**config.mk**
```make
export PLATFORM = asap7
export DESIGN_NAME = zbuf_clear_engine
export DESIGN_NICKNAME = d
export VERILOG_FILES = /design/src/rtl/zbuf_pkg.sv /design/src/rtl/zbuf_xy_scan.sv /design/src/rtl/zbuf_clear_engine.sv
export SDC_FILE = /design/constraint.sdc
export NUM_CORES = 1
export LEC_CHECK = 0
export BUFFER_PORTS_ARGS = -buffer_cell BUFx2_ASAP7_75t_R
export CORE_AREA = 2 2 11.2 20.4
export CORNER = BC
export CTS_BUF_LIST = BUFx16f_ASAP7_75t_R
export CTS_CLUSTER_SIZE = 10
export DETAILED_ROUTE_END_ITERATION = 10
export DIE_AREA = 0 0 13.2 22.4
export GPL_TIMING_DRIVEN = 0
export HOLD_SLACK_MARGIN = 12.0
export PLACE_DENSITY = 0.8
export SYNTH_ARGS = -nofsm -noshare
export SYNTH_HDL_FRONTEND = slang
export SYNTH_SLANG_ARGS = --single-unit
export TNS_END_PERCENT = 100
```
**constraint.sdc**
```tcl
# times in ps, capacitances in fF
create_clock -name clk -period 300 [get_ports clk]
set_input_delay 0 -clock clk [delete_from_list [all_inputs] [get_ports clk]]
set_output_delay 0 -clock clk [all_outputs]
set_load 1 [all_outputs]
```
**src/rtl/zbuf_pkg.sv**
```systemverilog
// Shared Z-buffer types and constants: clear-engine state encoding, far-plane
// depth and the coordinate/address width helpers used across the datapath.
package zbuf_pkg;

    typedef enum logic [1:0] {
        IDLE,
        RUN,
        DONE
    } zclr_state_t;

    // Far-plane depth is all ones; consumers slice the low Z_W bits.
    localparam logic [63:0] Z_FAR = '1;

    function automatic int coord_w(input int n);
        return (n > 1) ? $clog2(n) : 1;
    endfunction

    function automatic int addr_w(input int h, input int v);
        return coord_w(h * v);
    endfunction

endpackage

```
**src/rtl/zbuf_xy_scan.sv**
```systemverilog
// Raster x/y walker with an incrementally maintained row base; emits the linear
// address row_base + x and flags the final pixel of the box.
module zbuf_xy_scan
    import zbuf_pkg::*;
#(
    parameter int H_RES  = 640,
    parameter int X_W    = 10,
    parameter int Y_W    = 9,
    parameter int ADDR_W = 19
) (
    input  logic              clk,
    input  logic              rst,
    input  logic              load,
    input  logic              step,
    input  logic [X_W-1:0]    xs,
    input  logic [X_W-1:0]    xe,
    input  logic [Y_W-1:0]    ys,
    input  logic [Y_W-1:0]    ye,
    output logic [ADDR_W-1:0] addr,
    output logic              last
);

    logic [X_W-1:0]    x, xs_q, xe_q;
    logic [Y_W-1:0]    y, ye_q;
    logic [ADDR_W-1:0] row_base;

    assign last = (x == xe_q) && (y == ye_q);
    assign addr = row_base + ADDR_W'(x);

    always_ff @(posedge clk or negedge rst) begin
        if (!rst) begin
            x        <= '0;
            y        <= '0;
            xs_q     <= '0;
            xe_q     <= '0;
            ye_q     <= '0;
            row_base <= '0;
        end else if (load) begin
            x        <= xs;
            y        <= ys;
            xs_q     <= xs;
            xe_q     <= xe;
            ye_q     <= ye;
            // Constant-coefficient product, evaluated only once per sweep.
            row_base <= ADDR_W'(ys) * ADDR_W'(H_RES);
        end else if (step && !last) begin
            if (x < xe_q) begin
                x <= x + 1'b1;
            end else begin
                x        <= xs_q;
                y        <= y + 1'b1;
                row_base <= row_base + ADDR_W'(H_RES);
            end
        end
    end

endmodule

```
**src/rtl/zbuf_clear_engine.sv**
```systemverilog
// Frame/region clear sequencer: sweeps the full buffer or a rectangle, writing
// far-plane depth and a background colour through a backpressured write port.
module zbuf_clear_engine
    import zbuf_pkg::*;
#(
    parameter  int H_RES  = 640,
    parameter  int V_RES  = 480,
    parameter  int Z_W    = 16,
    parameter  int C_W    = 12,
    localparam int X_W    = coord_w(H_RES),
    localparam int Y_W    = coord_w(V_RES),
    localparam int ADDR_W = addr_w(H_RES, V_RES)
) (
    input  logic              clk,
    input  logic              rst,
    input  logic              start,
    input  logic              rect_en,
    input  logic [X_W-1:0]    x0,
    input  logic [X_W-1:0]    x1,
    input  logic [Y_W-1:0]    y0,
    input  logic [Y_W-1:0]    y1,
    input  logic [C_W-1:0]    clr_color,
    input  logic              abort,
    output logic              wr_en,
    input  logic              wr_ready,
    output logic [ADDR_W-1:0] wr_addr,
    output logic [Z_W-1:0]    wr_z,
    output logic [C_W-1:0]    wr_color,
    output logic              busy,
    output logic              done,
    output logic              err
);

    zclr_state_t    state;
    logic           rect_bad, load, step, last;
    logic [X_W-1:0] xs, xe;
    logic [Y_W-1:0] ys, ye;

    assign rect_bad = rect_en && ((x0 > x1) || (y0 > y1) ||
                                  ({1'b0, x1} >= (X_W+1)'(H_RES)) ||
                                  ({1'b0, y1} >= (Y_W+1)'(V_RES)));
    assign load = (state == IDLE) && start && !rect_bad;
    assign step = (state == RUN) && wr_en && wr_ready;

    assign xs = rect_en ? x0 : '0;
    assign xe = rect_en ? x1 : X_W'(H_RES - 1);
    assign ys = rect_en ? y0 : '0;
    assign ye = rect_en ? y1 : Y_W'(V_RES - 1);

    assign wr_z = Z_FAR[Z_W-1:0];

    zbuf_xy_scan #(
        .H_RES (H_RES),
        .X_W   (X_W),
        .Y_W   (Y_W),
        .ADDR_W(ADDR_W)
    ) u_scan (
        .clk  (clk),
        .rst  (rst),
        .load (load),
        .step (step),
        .xs   (xs),
        .xe   (xe),
        .ys   (ys),
        .ye   (ye),
        .addr (wr_addr),
        .last (last)
    );

    always_ff @(posedge clk or negedge rst) begin
        if (!rst) begin
            state    <= IDLE;
            wr_en    <= 1'b0;
            busy     <= 1'b0;
            done     <= 1'b0;
            err      <= 1'b0;
            wr_color <= '0;
        end else begin
            err  <= 1'b0;
            done <= 1'b0;
            case (state)
                IDLE: begin
                    if (start && rect_bad) begin
                        err <= 1'b1;
                    end else if (start) begin
                        wr_color <= clr_color;
                        wr_en    <= 1'b1;
                        busy     <= 1'b1;
                        state    <= RUN;
                    end
                end
                RUN: begin
                    if (abort) begin
                        wr_en <= 1'b0;
                        busy  <= 1'b0;
                        state <= IDLE;
                    end else if (wr_ready && last) begin
                        wr_en <= 1'b0;
                        busy  <= 1'b0;
                        done  <= 1'b1;
                        state <= DONE;
                    end
                end
                DONE: begin
                    state <= IDLE;
                end
                default: begin
                    wr_en <= 1'b0;
                    busy  <= 1'b0;
                    state <= IDLE;
                end
            endcase
        end
    end

endmodule

```
Word level (Yosys, flattened, before mapping)
Cells that the tools add are included.
- register bits: 84
- bitwise gates (word level): 2
- multiplexer cells: 28
- add/sub/neg operators: 4
- equal/unequal tests: 8
- reductions and logical operators: 20
- magnitude comparators: 5
- $mul: 1
- operators with widths (operator ; number):
    $mux W19 ; 3
    $mux W10 ; 5
    $mux W9 ; 5
    $add A19 B10 Y19 ; 1
    $add A19 B10 Y19 const B ; 1
    $mul A9 B3 Y12 const B ; 1
    $add A10 B1 Y10 const B ; 1
    $eq A10 B10 Y1 ; 1
    $ge A10 B10 Y1 const B ; 1
    $gt A10 B10 Y1 ; 1
    $lt A10 B10 Y1 ; 1
    $add A9 B1 Y9 const B ; 1
    $eq A9 B9 Y1 ; 1
    $ge A9 B9 Y1 const B ; 1
    $gt A9 B9 Y1 ; 1
    $logic_and A1 B1 Y1 ; 9
    $mux W1 ; 9
    $mux W2 ; 4
    $ne A2 B2 Y1 const B ; 3
    $reduce_and A3 Y1 ; 2
    $pmux W2 S2 ; 1
    $reduce_and A4 Y1 ; 1
    $logic_or A1 B1 Y1 ; 3
    $ne A3 B2 Y1 const B ; 1
    8 further kinds ; 10

Depth between registers and ports, before layout
Gate-level depths: netlist of the first run.
- depth after elaboration: 9
- depth in mapped cells: 12

Hierarchy
Synthesis of the first run repeated with hierarchy kept, for this count alone.
- cells, all modules: 720
- area total of the unflattened synthesis: 94.143 µm²
- modules (own cells, without submodules) (module ; seq. area each (µm²) ; cells an instance ; instances ; area each (µm²)):
    zbuf_xy_scan ; 22.745 ; 514 ; 1 ; 69.459
    zbuf_clear_engine ; 6.444 ; 206 ; 1 ; 24.684

Worst setup path before layout of the first run
Ideal clock, no wire load.
- path kind: register to register
- start point: register u_scan.x[6]
- end point: register u_scan.row_base[13]
- library setup time: 15.1 ps
- data required time: 284.9 ps
- arrival time: 259.9 ps
- cell stages (with the launch flop): 12
- slack: 25.0 ps
- period minus slack after synthesis: 275.0 ps
- cells stage by stage: DFFASRHQNx1 > XNOR2x2 > AND4x1 > AND5x2 > AO21x1 > BUFx6f > AO31x2 > BUFx12f > BUFx12f > NOR2x2 > AO21x1 > AOI21x1
- word-level cells in the longest chain between the ends: 6
- RTL lines (element ; line ; text):
    start, declared ; zbuf_xy_scan.sv:23 ; logic [X_W-1:0] x, xs_q, xe_q;
    start signal, assigned ; zbuf_xy_scan.sv:39 ; x <= xs;
    start signal, assigned ; zbuf_xy_scan.sv:48 ; x <= x + 1'b1;
    start signal, assigned ; zbuf_xy_scan.sv:50 ; x <= xs_q;
    branches (longest 5 deep; another with $lt A10 B10 Y1) ; - ;
    $reduce_and A2 Y1 (no line) * ; - ;
    end signal, assigned ; zbuf_xy_scan.sv:45 ; row_base <= ADDR_W'(ys) * ADDR_W'(H_RES);
    end signal, assigned ; zbuf_xy_scan.sv:52 ; row_base <= row_base + ADDR_W'(H_RES);
    end, declared ; zbuf_xy_scan.sv:25 ; logic [ADDR_W-1:0] row_base;
Every way passes the cells marked *.
A chain may end at the register's enable or synchronous reset.

Final worst setup path of the first run
- start point: register u_scan.x[9]
- end point: register u_scan.row_base[13]
The elaborated chain is that of the path after synthesis.

==> impl_metrics.toml, run 1 <==
[timing]
rsz0062_at_grt = "no"
clock.fmax_mhz = 3400
setup_viol = 0
timing.hold.ws_ps = 15.3
tns_ps = 0
relSlewSlack_pct = 8.25
worst_pin_slew_ps = 294
drv_slew = 0
fin_skew_ps = 5.05
hold_viol = 0
period_share_pct = 98.0
fin_crit_ps = 294

[power_and_ir_drop]
pwr-share-comb_pct = 47.1
power.internal_mw = 1.29
p_leak_nw = 62.1
p_per_area_nw_per_um2 = 18100
seqPwrFrac_pct = 29.7
power.share.clock_pct = 23.2
p_sw_mw = 0.714
swShare_pct = 35.6
vdd_drop_max_v = 0.00651

[clock_tree]
clk_pin_slew_ps = 9
cts_buffers = 9
cts_tree = "done"
clockBufferDepth = 2
htree_levels = 3
clock-root-buffer = "BUFx16f"
clock_sinks = 77
insertion_delay_ps = 40

[placement]
portBuffers = 84
gp_congestion = 0.577
hpwlAfterDp_mm = 1.62
place_area_um2 = 95.9

[worst_setup_path]
r2r_start = "u_scan.x[9]"
crit_end = "u_scan.row_base[13]"
path_max_fanout = 10
rr_worst_depth = 11
startpoint = "u_scan.x[9]"
rr_endpoint = "u_scan.row_base[13]"
arrival_ps = 317
start_kind = "flip-flop"
r2r_setup_slack_ps = 6
critPathRequiredTime_ps = 323
path_class = "reg -> reg"
end_kind = "flip-flop"

[cells_and_area]
diodes = 0
nets = 1017
final_area_um2 = 111
area_growth_pct = 35.2
drive_gt1_share_pct = 47.6
final_util_pct = 67.1

[synth]
ys_ff_latch = 77
synthCells = 619
ys_warn_count = 1
avgSynthCellArea_um2 = 0.132
synth.distinct_cells = 45
async_reset_ff_share_pct = 100
ys_seq_area_share_pct = 35.7
synth_area_um2 = 81.9
synth_flop_cell = "DFFASRHQNx1"

[grt]
m3_usage_pct = 22.5
grt_max_degree = 78
overflow = 0
grt_pass1_wl_mm = 3.49
grtUsageTotal_pct = 9.06
first_global_vias = 6834
grt.busiest_layer = "M3"
grtUsagem2_pct = 15.8
grtUsagem4_pct = 1.84

[floorplan]
fp.dieH_um = 22.4
dieArea_um2 = 296
core_area_um2 = 165
die_w_um = 13.2
io-pin-count = 107
rows = 67
start_util_pct = 49.6

[run]
drv_cap = 0

[drt]
firstDrtPassIters = 4
routed_wirelength_mm = 2.24
wl_per_cell_um = 2.04
postRouteAntennaNets = 0
routed-via-count = 7027
drt_iter0_markers = 113
viasPerCell = 6.40
drc = 0

[outcome]
status = "complete, no violations"

[hold_path]
hold_path.class = "in -> async"
==> routing by layer <==
metal,wire length (µm),vias to the layer above
M4,181,78
M3,1320,462
M7,0,-
M2,646,3842
M5,94,0
M1,-,2645
M6,0,0
==> critical path, stage by stage, from the launching register on <==
cell and delay (ps):
DFFASRHQNx1 53, XNOR2x2 25, AND4x2 31, AND5x2 28, AO21x1 16, BUFx6f 16, AO31x2 32, BUFx12f 20
BUFx12f 15, NOR2x2 8, AO21x1 18, AOI21x1 9
==> cell usage in the layout, fill, tap and decap left out, drive strengths merged, types with 13 or more instances in the layout <==
cell	Yosys	layout
AND2	34	34
AND3	21	21
AO21	40	40
AO22	19	19
AO32	18	18
BUF	59	305
DFFASRHQN	77	77
INV	94	101
NAND2	24	24
NOR2	20	20
OA21	25	25
OAI21	13	13
OR3	43	43
TIEHI	1	93
XNOR2	37	37
XOR2	19	19
==> per-stage QoR <==
step / instances / total power [mW] / worst slack [ps]
6_report: 1098 / 2.00 / 5.88
3_3_place_gp: 929 / 1.46 / -2.04
4_1_cts: 1092 / 1.98 / 0.712
5_1_grt: 1098 / 2.05 / 3.78
3_5_place_dp: 929 / 1.47 / -2.29
2_1_floorplan: 711 / 1.28 / 25.0
==> worst min path at each step <==
stage	startpoint	to	slack (ps)
floorplan	rst	busy	-17
global placement	x0[4]	u_scan.xs_q[4]	17
detailed placement	x0[4]	u_scan.xs_q[4]	18
CTS	x1[8]	u_scan.xe_q[8]	13
global route	x1[8]	u_scan.xe_q[8]	16
finish	rst	wr_color[3]	15
==> kinds of logic after synthesis <==
group,Yosys count,share of synthesized area (%)
flops,77,35.7
compound gates,153,21.4
fa+ha+maj,7,1.30
buf+inv,153,11.1
simple gates,172,19.5
xor+xnor,56,11.0
other cells,1,0.0534
==> power by group through the flow <==
stage                     logic, mW  registers [mW]  clock network (mW)
after floorplan               0.693           0.584                   0
after global placement        0.862           0.599                   0
after detailed placement      0.868           0.601                   0
after CTS                     0.927           0.593               0.464
after global routing          0.979           0.601               0.473
final                         0.943           0.595               0.465
==> repair_timing <==
action / in CTS / in global routing
gates resized for setup: 1 / 1
setup endpoints to repair: 3 / 9
hold buffers: 143 / 1
pin swaps: 0 / 3
cloned: 0 / 1
setup buffers: 4 / 4
endpoints found under the hold margin: 66 / 2
==> synthesized netlist by cell type (3+ instances only) <==
| cell type | instances | area [µm²] |
|---|---|---|
| AND2x2 | 34 | 2.97 |
| AND3x1 | 21 | 1.84 |
| AND4x1 | 5 | 0.510 |
| AO21x1 | 40 | 3.50 |
| AO22x1 | 19 | 2.49 |
| AO32x1 | 18 | 2.10 |
| AOI211x1 | 3 | 0.525 |
| AOI21x1 | 8 | 0.933 |
| AOI22x1 | 4 | 0.583 |
| BUFx2 | 49 | 3.57 |
| BUFx3 | 5 | 0.437 |
| BUFx6f | 3 | 0.437 |
| DFFASRHQNx1 | 77 | 29.2 |
| INVx1 | 94 | 4.11 |
| MAJx2 | 5 | 0.656 |
| NAND2x1 | 24 | 2.10 |
| NOR2x1 | 18 | 1.57 |
| OA211x2 | 10 | 1.17 |
| OA21x2 | 25 | 2.55 |
| OA22x2 | 4 | 0.583 |
| OAI21x1 | 13 | 1.52 |
| OR2x2 | 7 | 0.612 |
| OR3x1 | 43 | 3.76 |
| OR4x1 | 10 | 1.02 |
| XNOR2x1 | 4 | 0.700 |
| XNOR2x2 | 33 | 5.29 |
| XOR2x2 | 19 | 3.05 |
==> sequential cells by signal, indices dropped and copies added, names as in the netlist <==
signal / flops
u_scan.ye_q: 9
busy: 1
wr_color: 12
u_scan.y: 9
u_scan.row_base: 12
u_scan.x: 10
u_scan.xe_q: 10
u_scan.xs_q: 10
state: 2
err: 1
done: 1
==> area by class of cell <==
cell class / instances / area [µm²]
clock buffer: 9 / 2.89
multi-input combinational: 388 / 43.6
clock inverter: 7 / 0.510
timing repair buffer: 237 / 17.5
fill: 866 / 54.4
buffer: 59 / 4.97
tap: 134 / 3.91
tie: 93 / 4.07
inverter: 94 / 4.11
sequential: 77 / 29.2
(Power assumes the default switching activity.)
==> run 2: changes to the inputs <==
--- a/config.mk
+++ b/config.mk
@@ -6,16 +6,21 @@
 export NUM_CORES = 1
 export LEC_CHECK = 0
 export BUFFER_PORTS_ARGS = -buffer_cell BUFx2_ASAP7_75t_R
-export CORE_AREA = 2 2 11.2 20.4
+export CELL_PAD_IN_SITES_DETAIL_PLACEMENT = 0
+export CELL_PAD_IN_SITES_GLOBAL_PLACEMENT = 2
+export CORE_AREA = 2 2 13.3 24.6
 export CORNER = BC
 export CTS_BUF_LIST = BUFx16f_ASAP7_75t_R
 export CTS_CLUSTER_SIZE = 10
 export DETAILED_ROUTE_END_ITERATION = 10
-export DIE_AREA = 0 0 13.2 22.4
+export DIE_AREA = 0 0 15.3 26.6
 export GPL_TIMING_DRIVEN = 0
 export HOLD_SLACK_MARGIN = 12.0
-export PLACE_DENSITY = 0.8
+export PLACE_DENSITY = 0.89
+export SETUP_SLACK_MARGIN = 20.0
 export SYNTH_ARGS = -nofsm -noshare
 export SYNTH_HDL_FRONTEND = slang
+export SYNTH_HIERARCHICAL = 1
+export SYNTH_MINIMUM_KEEP_SIZE = 0
 export SYNTH_SLANG_ARGS = --single-unit
 export TNS_END_PERCENT = 100
==> run 2 against run 1 <==
Via count increased by 12%. Wire length is 23% higher. Combinational power is 56% higher. Die area is 38% higher. Non-clock buffer count up 16. Power increased by 30%. Design area is 14% higher. Critical endpoint is now u_scan/y[6].
==> impl_metrics.toml, run 2 <==
[placement]
hpwlAfterDp_mm = 2.06
place_area_um2 = 110
dp.cells = 1067
place_ws_ps = -63.3
gp_congestion = 0.567
portBuffers = 90

[synth]
synth.area.top_cells = "DFFASRHQNx1 (31%), XNOR2x2 (6.6%), AO21x1 (5.8%), AND2x2 (5.2%), NAND2x1 (4.5%)"
netlist.top_cell.by_area = "DFFASRHQNx1"
yosys.area_share.adder_pct = 0.914
ys_seq_area_share_pct = 31.0
yosysMostFrequentCell = "DFFASRHQNx1"
yosys-top-cells-count = "DFFASRHQNx1 (77), INVx1 (74), AO21x1 (62)"
ys_ff_latch = 77
synth_flop_cell = "DFFASRHQNx1"
synth.distinct_cells = 50
synthCells = 720
synth_comb_area_leader = "compound AO/OA/AOI/OAI gates"
synth-compound-area-share_pct = 24.1
avgSynthCellArea_um2 = 0.131
yosysTopAreaCellShare_pct = 31.0
yosys.area_share.xor_xnor_pct = 10.5
async_reset_ff_share_pct = 100
synth_area_um2 = 94.1
ys_warn_count = 33
yosys.area_share.simple_pct = 23.9

[power_and_ir_drop]
p_per_area_nw_per_um2 = 20600
p_leak_nw = 74.5
swShare_pct = 36.8
power.internal_mw = 1.65
p_sw_mw = 0.963
seqPwrFrac_pct = 26.3
pwr-share-comb_pct = 56.4
vdd_drop_max_v = 0.0101
power.share.clock_pct = 17.3

[drt]
viasPerCell = 6.35
routed_wirelength_mm = 2.75
firstDrtPassIters = 4
wl_m2_um = 876
dr_wl_m4_um = 218
postRouteAntennaNets = 0
routed-via-count = 7886
wl_per_cell_um = 2.22
topRoutingLayerUsed = "M5"
drt_iter0_markers = 138
drc = 0
wl_m3_mm = 1.56

[timing]
rsz0062_at_grt = "yes"
worst_pin_slew_ps = 287
setup_viol = 0
fin_crit_ps = 281
period_share_pct = 93.6
fin_skew_ps = 3.19
timing.hold.ws_ps = 8.49
drv_slew = 0
relSlewSlack_pct = 10.4
clock.fmax_mhz = 3560
finalWorstSetupSlack_ps = 19.2
hold_viol = 0

[worst_setup_path]
path_buf_inv = 6
crit_slowest_cell = "AO32x2"
crit_chain = "BUFx2, INVx1, OA211x2, AO221x2, OA211x2, OR3x1, AOI21x1, BUFx12, BUFx12f, INVx8, AO32x2, AO31x2, BUFx6f, AO21x1, AOI22x1"
critical_path.top_delay_family = "compound AO/OA/AOI/OAI gates"
cpPeakStageDelay_ps = 31
cpMostUsedCell = "OA211x2"
path_max_fanout = 7
end_kind = "flip-flop"
start_kind = "input pin"
critPathRequiredTime_ps = 322
path_class = "in -> reg"
arrival_ps = 303

[floorplan]
dieArea_um2 = 407
start_util_pct = 37.4
io-pin-count = 107
die_w_um = 15.3
fp.dieH_um = 26.6
rows = 83
core_area_um2 = 252

[cells_and_area]
drive_gt1_share_pct = 49.8
diodes = 0
nets = 1128
final_cell_mix = "BUFx2 (240), TIEHIx1 (93), DFFASRHQNx1 (77)"
top_regs = "u_scan/row_base x12, wr_color x12"
final_area_um2 = 127
final_common_cell = "BUFx2"
area_growth_pct = 34.6
final_cells = 1241

[grt]
grtUsageTotal_pct = 8.16
grt_pass1_wl_mm = 4.12
overflow = 0
grt_max_degree = 78
first_global_vias = 7523

[outcome]
status = "complete, no violations"

[clock_tree]
clock_sinks = 77
cts_buffers = 9
htree_levels = 3
insertion_delay_ps = 39
clock-root-buffer = "BUFx16f"
cts_tree = "done"
clockBufferDepth = 2
clk_pin_slew_ps = 9

[run]
drv_cap = 0

[hold_path]
hold_path.class = "in -> async"
## run 2: cell types whose count changed after synthesis, moves of 17 or more
cell	delta
NOR2x1	+19
OR3x1	-17
AO21x1	+22
NAND2x1	+24
AND2x2	+22
INVx1	-20
## run 2: worst paths after layout
path	startpoint	endpoint	slack, ps	cells past startpoint
min reg2reg	u_scan/xs_q[4]	u_scan/xs_q[4]	38	1
min	rst	wr_color[7]	8	1
max reg2reg	u_scan/x[7]	u_scan/row_base[17]	30	9
max	x1[3]	u_scan/y[6]	19	15
min in group clk	x0[5]	u_scan/xs_q[5]	13	5
max in group asynchronous	rst	u_scan/xe_q[7]	226	1
## run 2: routing by layer
metal / GRT usage, % / up-vias
M3: 19.4 / 404
M6: 0 / 0
M4: 2.38 / 65
M7: 0 / -
M5: 2.36 / 0
M2: 14.9 / 4372
M1: - / 3045
## run 2: worst register-to-register path: stages (launching register included)
cell         delay [ps]
DFFASRHQNx1          44
BUFx3                21
XNOR2x2              22
AND4x2               32
AND3x4               25
AO32x2               27
AO31x2               29
BUFx6f               20
BUFx6f               14
OA31x2               20
## run 2: per-stage QoR
step | util (%) | total power, mW | TNS (ps)
global placement | 43.7 | 2.02 | -2133
CTS | 49.4 | 2.59 | 0
global route | 50.3 | 2.70 | 0
floorplan | - | 1.75 | -4.00
finish | 50.3 | 2.61 | 0
detailed placement | 43.7 | 2.03 | -2185
## run 2: layout make-up
cell class	count	area (µm²)
buffer	64	5.95
clock buffer	9	2.89
clock inverter	6	0.394
fill	1412	125
inverter	77	3.53
multi-input combinational	501	56.3
sequential	77	29.2
tap	166	4.84
tie	93	4.07
timing repair buffer	248	19.5
## run 2: cell families (layout without fill, tap and decap cells)
family / after synthesis / count (layout)
flops: 77 / 77
other cells: 2 / 93
fa+ha+maj: 6 / 6
buf+inv: 141 / 404
simple gates: 242 / 242
xor+xnor: 61 / 61
compound gates: 191 / 192
## run 2: power groups by stage
stage / registers [mW] / clock network, mW / logic, mW
detailed placement: 0.696 / 0 / 1.33
CTS: 0.687 / 0.455 / 1.44
global route: 0.697 / 0.468 / 1.53
global placement: 0.694 / 0 / 1.33
floorplan: 0.669 / 0 / 1.08
finish: 0.687 / 0.452 / 1.47
## run 2: what timing repair did
| action | in CTS | in global routing |
|---|---|---|
| hold buffers | 122 | 1 |
| setup endpoints to repair | 55 | 30 |
| hold endpoints to repair | 56 | 1 |
| cloned | 0 | 2 |
| pin swaps | 11 | 20 |
| setup buffers | 22 | 12 |
| resized for setup | 12 | 31 |
==> run 3: changes to the inputs <==
--- a/config.mk
+++ b/config.mk
@@ -17,6 +17,7 @@
 export GPL_TIMING_DRIVEN = 0
 export HOLD_SLACK_MARGIN = 12.0
 export PLACE_DENSITY = 0.89
+export RECOVER_POWER = 100
 export SETUP_SLACK_MARGIN = 20.0
 export SYNTH_ARGS = -nofsm -noshare
 export SYNTH_HDL_FRONTEND = slang
==> run 3 against run 2 <==
Worst hold slack lost 0.39 ps. Sequential share of layout area grew 0.17 points. Global-route usage is the same. Register-to-register slack lost 13 ps. Clock power is essentially flat. Clock skew shrank 0.23 ps. Wire length is essentially flat. Maximum frequency shrank 3.1%. Core utilization shrank 0.37 points. Critical path depth shrank 2. Cell count is the same. Setup slack lost 9.1 ps. Critical path type unchanged. Largest cell class unchanged. Largest power group unchanged.
==> impl_metrics.toml, run 3 (synthesized netlist as in run 2, its figures left out) <==
[outcome]
status = "complete, no violations"

[worst_setup_path]
arrival_ps = 312
cpPeakStageDelay_ps = 31
path_depth = 13
critPathRequiredTime_ps = 322
rr_worst_depth = 9
critical_path.top_delay_family = "buffers and inverters"
path_max_fanout = 10
cpMostUsedCell = "OA211x2"
crit_chain = "BUFx2, XNOR2x1, OA211x2, OA211x2, OA211x2, OR3x1, AOI21x1, BUFx12, BUFx12f, BUFx2, BUFx4f, BUFx3, AO221x1"
path_buf_inv = 6
start_kind = "input pin"
end_kind = "flip-flop"
path_class = "in -> reg"
crit_slowest_cell = "OA211x2"

[floorplan]
die_w_um = 15.3
rows = 83
io-pin-count = 107
start_util_pct = 37.4
fp.dieH_um = 26.6
dieArea_um2 = 407
core_area_um2 = 252

[timing]
period_share_pct = 96.6
rsz0062_at_grt = "yes"
tns_ps = 0
fin_skew_ps = 2.96
relSlewSlack_pct = 11.6
hold_viol = 0
setup_viol = 0
worst_pin_slew_ps = 283
clock.fmax_mhz = 3450
timing.hold.ws_ps = 8.09
drv_slew = 0
fin_crit_ps = 290

[power_and_ir_drop]
power_mw = 2.59
p_per_area_nw_per_um2 = 20600
vdd_drop_max_v = 0.0100
p_leak_nw = 73.2

[hold_path]
hold_path.class = "in -> async"

[drt]
routed-via-count = 7883
postRouteAntennaNets = 0
viasPerCell = 6.35
wl_per_cell_um = 2.22
drc = 0
drt_iter0_markers = 138
firstDrtPassIters = 4
routed_wirelength_mm = 2.75

[clock_tree]
insertion_delay_ps = 38
cts_tree = "done"
clock-root-buffer = "BUFx16f"
clockBufferDepth = 2
clk_pin_slew_ps = 8
cts_buffers = 9
htree_levels = 3
clock_sinks = 77

[grt]
first_global_vias = 7523
grt_max_degree = 78
grtUsageTotal_pct = 8.16
grt_pass1_wl_mm = 4.12
overflow = 0

[cells_and_area]
final_common_cell = "BUFx2"
area_growth_pct = 33.6
diodes = 0
final_cell_mix = "BUFx2 (260), TIEHIx1 (93), INVx1 (77), DFFASRHQNx1 (77), AO21x1 (62)"
drive_gt1_share_pct = 49.1
top_regs = "u_scan/row_base x12, wr_color x12"
nets = 1128
final_util_pct = 50.0

[run]
drv_cap = 0

[placement]
hpwlAfterDp_mm = 2.06
gp_congestion = 0.567
portBuffers = 90
==> run 3: path summary, 6_finish.rpt <==
| check | start | end | slack, ps |
|---|---|---|---|
| min in group clk | x0[5] | u_scan/xs_q[5] | 13 |
| setup / recovery | x0[4] | u_scan/x[1] | 10 |
| setup reg to reg | u_scan/x[7] | u_scan/row_base[13] | 17 |
| hold reg to reg | u_scan/xs_q[4] | u_scan/xs_q[4] | 38 |
| hold / removal | rst | wr_color[7] | 8 |
| max in group asynchronous | rst | u_scan/row_base[17] | 228 |
==> run 3: area by class of cell <==
cell class	instances	area [µm²]
plain buffers	64	5.73
multi-input cells	501	56.2
clock inverters	6	0.394
repair buffers	248	19.0
flip-flops and latches	77	29.2
inverters	77	3.48
tie cells	93	4.07
well taps	166	4.84
fillers	1427	126
clock buffers	9	2.89
==> run 3: metrics by stage <==
step,instance area (µm²),worst slack (ps),cells
2_1_floorplan,98.6,-2.02,811
3_3_place_gp,110,-63.0,1067
3_5_place_dp,110,-63.3,1067
4_1_cts,124,18.4,1226
5_1_grt,126,7.73,1241
6_report,126,10.1,1241
==> run 3: where the power goes <==
group | leakage [nW] | internal, mW | switching (mW)
Sequential | 8.87 | 0.541 | 0.144
Clock | 3.18 | 0.280 | 0.173
Combinational | 61.1 | 0.810 | 0.642
==> run 3: timing repair <==
item                                    4_1_cts  5_1_grt
hold buffers                                122        1
setup buffers                                22       12
endpoints found under the hold margin        56        1
cloned                                        0        2
pin swaps                                    11       20
endpoints found under the setup margin       55       30
resized for setup                            12       31
==> run 3: layer usage <==
| metal | vias up | GRT usage [%] | routed length (µm) | share of wire (%) |
|---|---|---|---|---|
| M6 | 0 | 0 | 0 | 0 |
| M1 | 3046 | - | - | - |
| M3 | 394 | 19.4 | 1560 | 57 |
| M4 | 66 | 2.38 | 208 | 7.6 |
| M7 | - | 0 | 0 | 0 |
| M5 | 0 | 2.36 | 93 | 3.4 |
| M2 | 4377 | 14.9 | 884 | 32 |
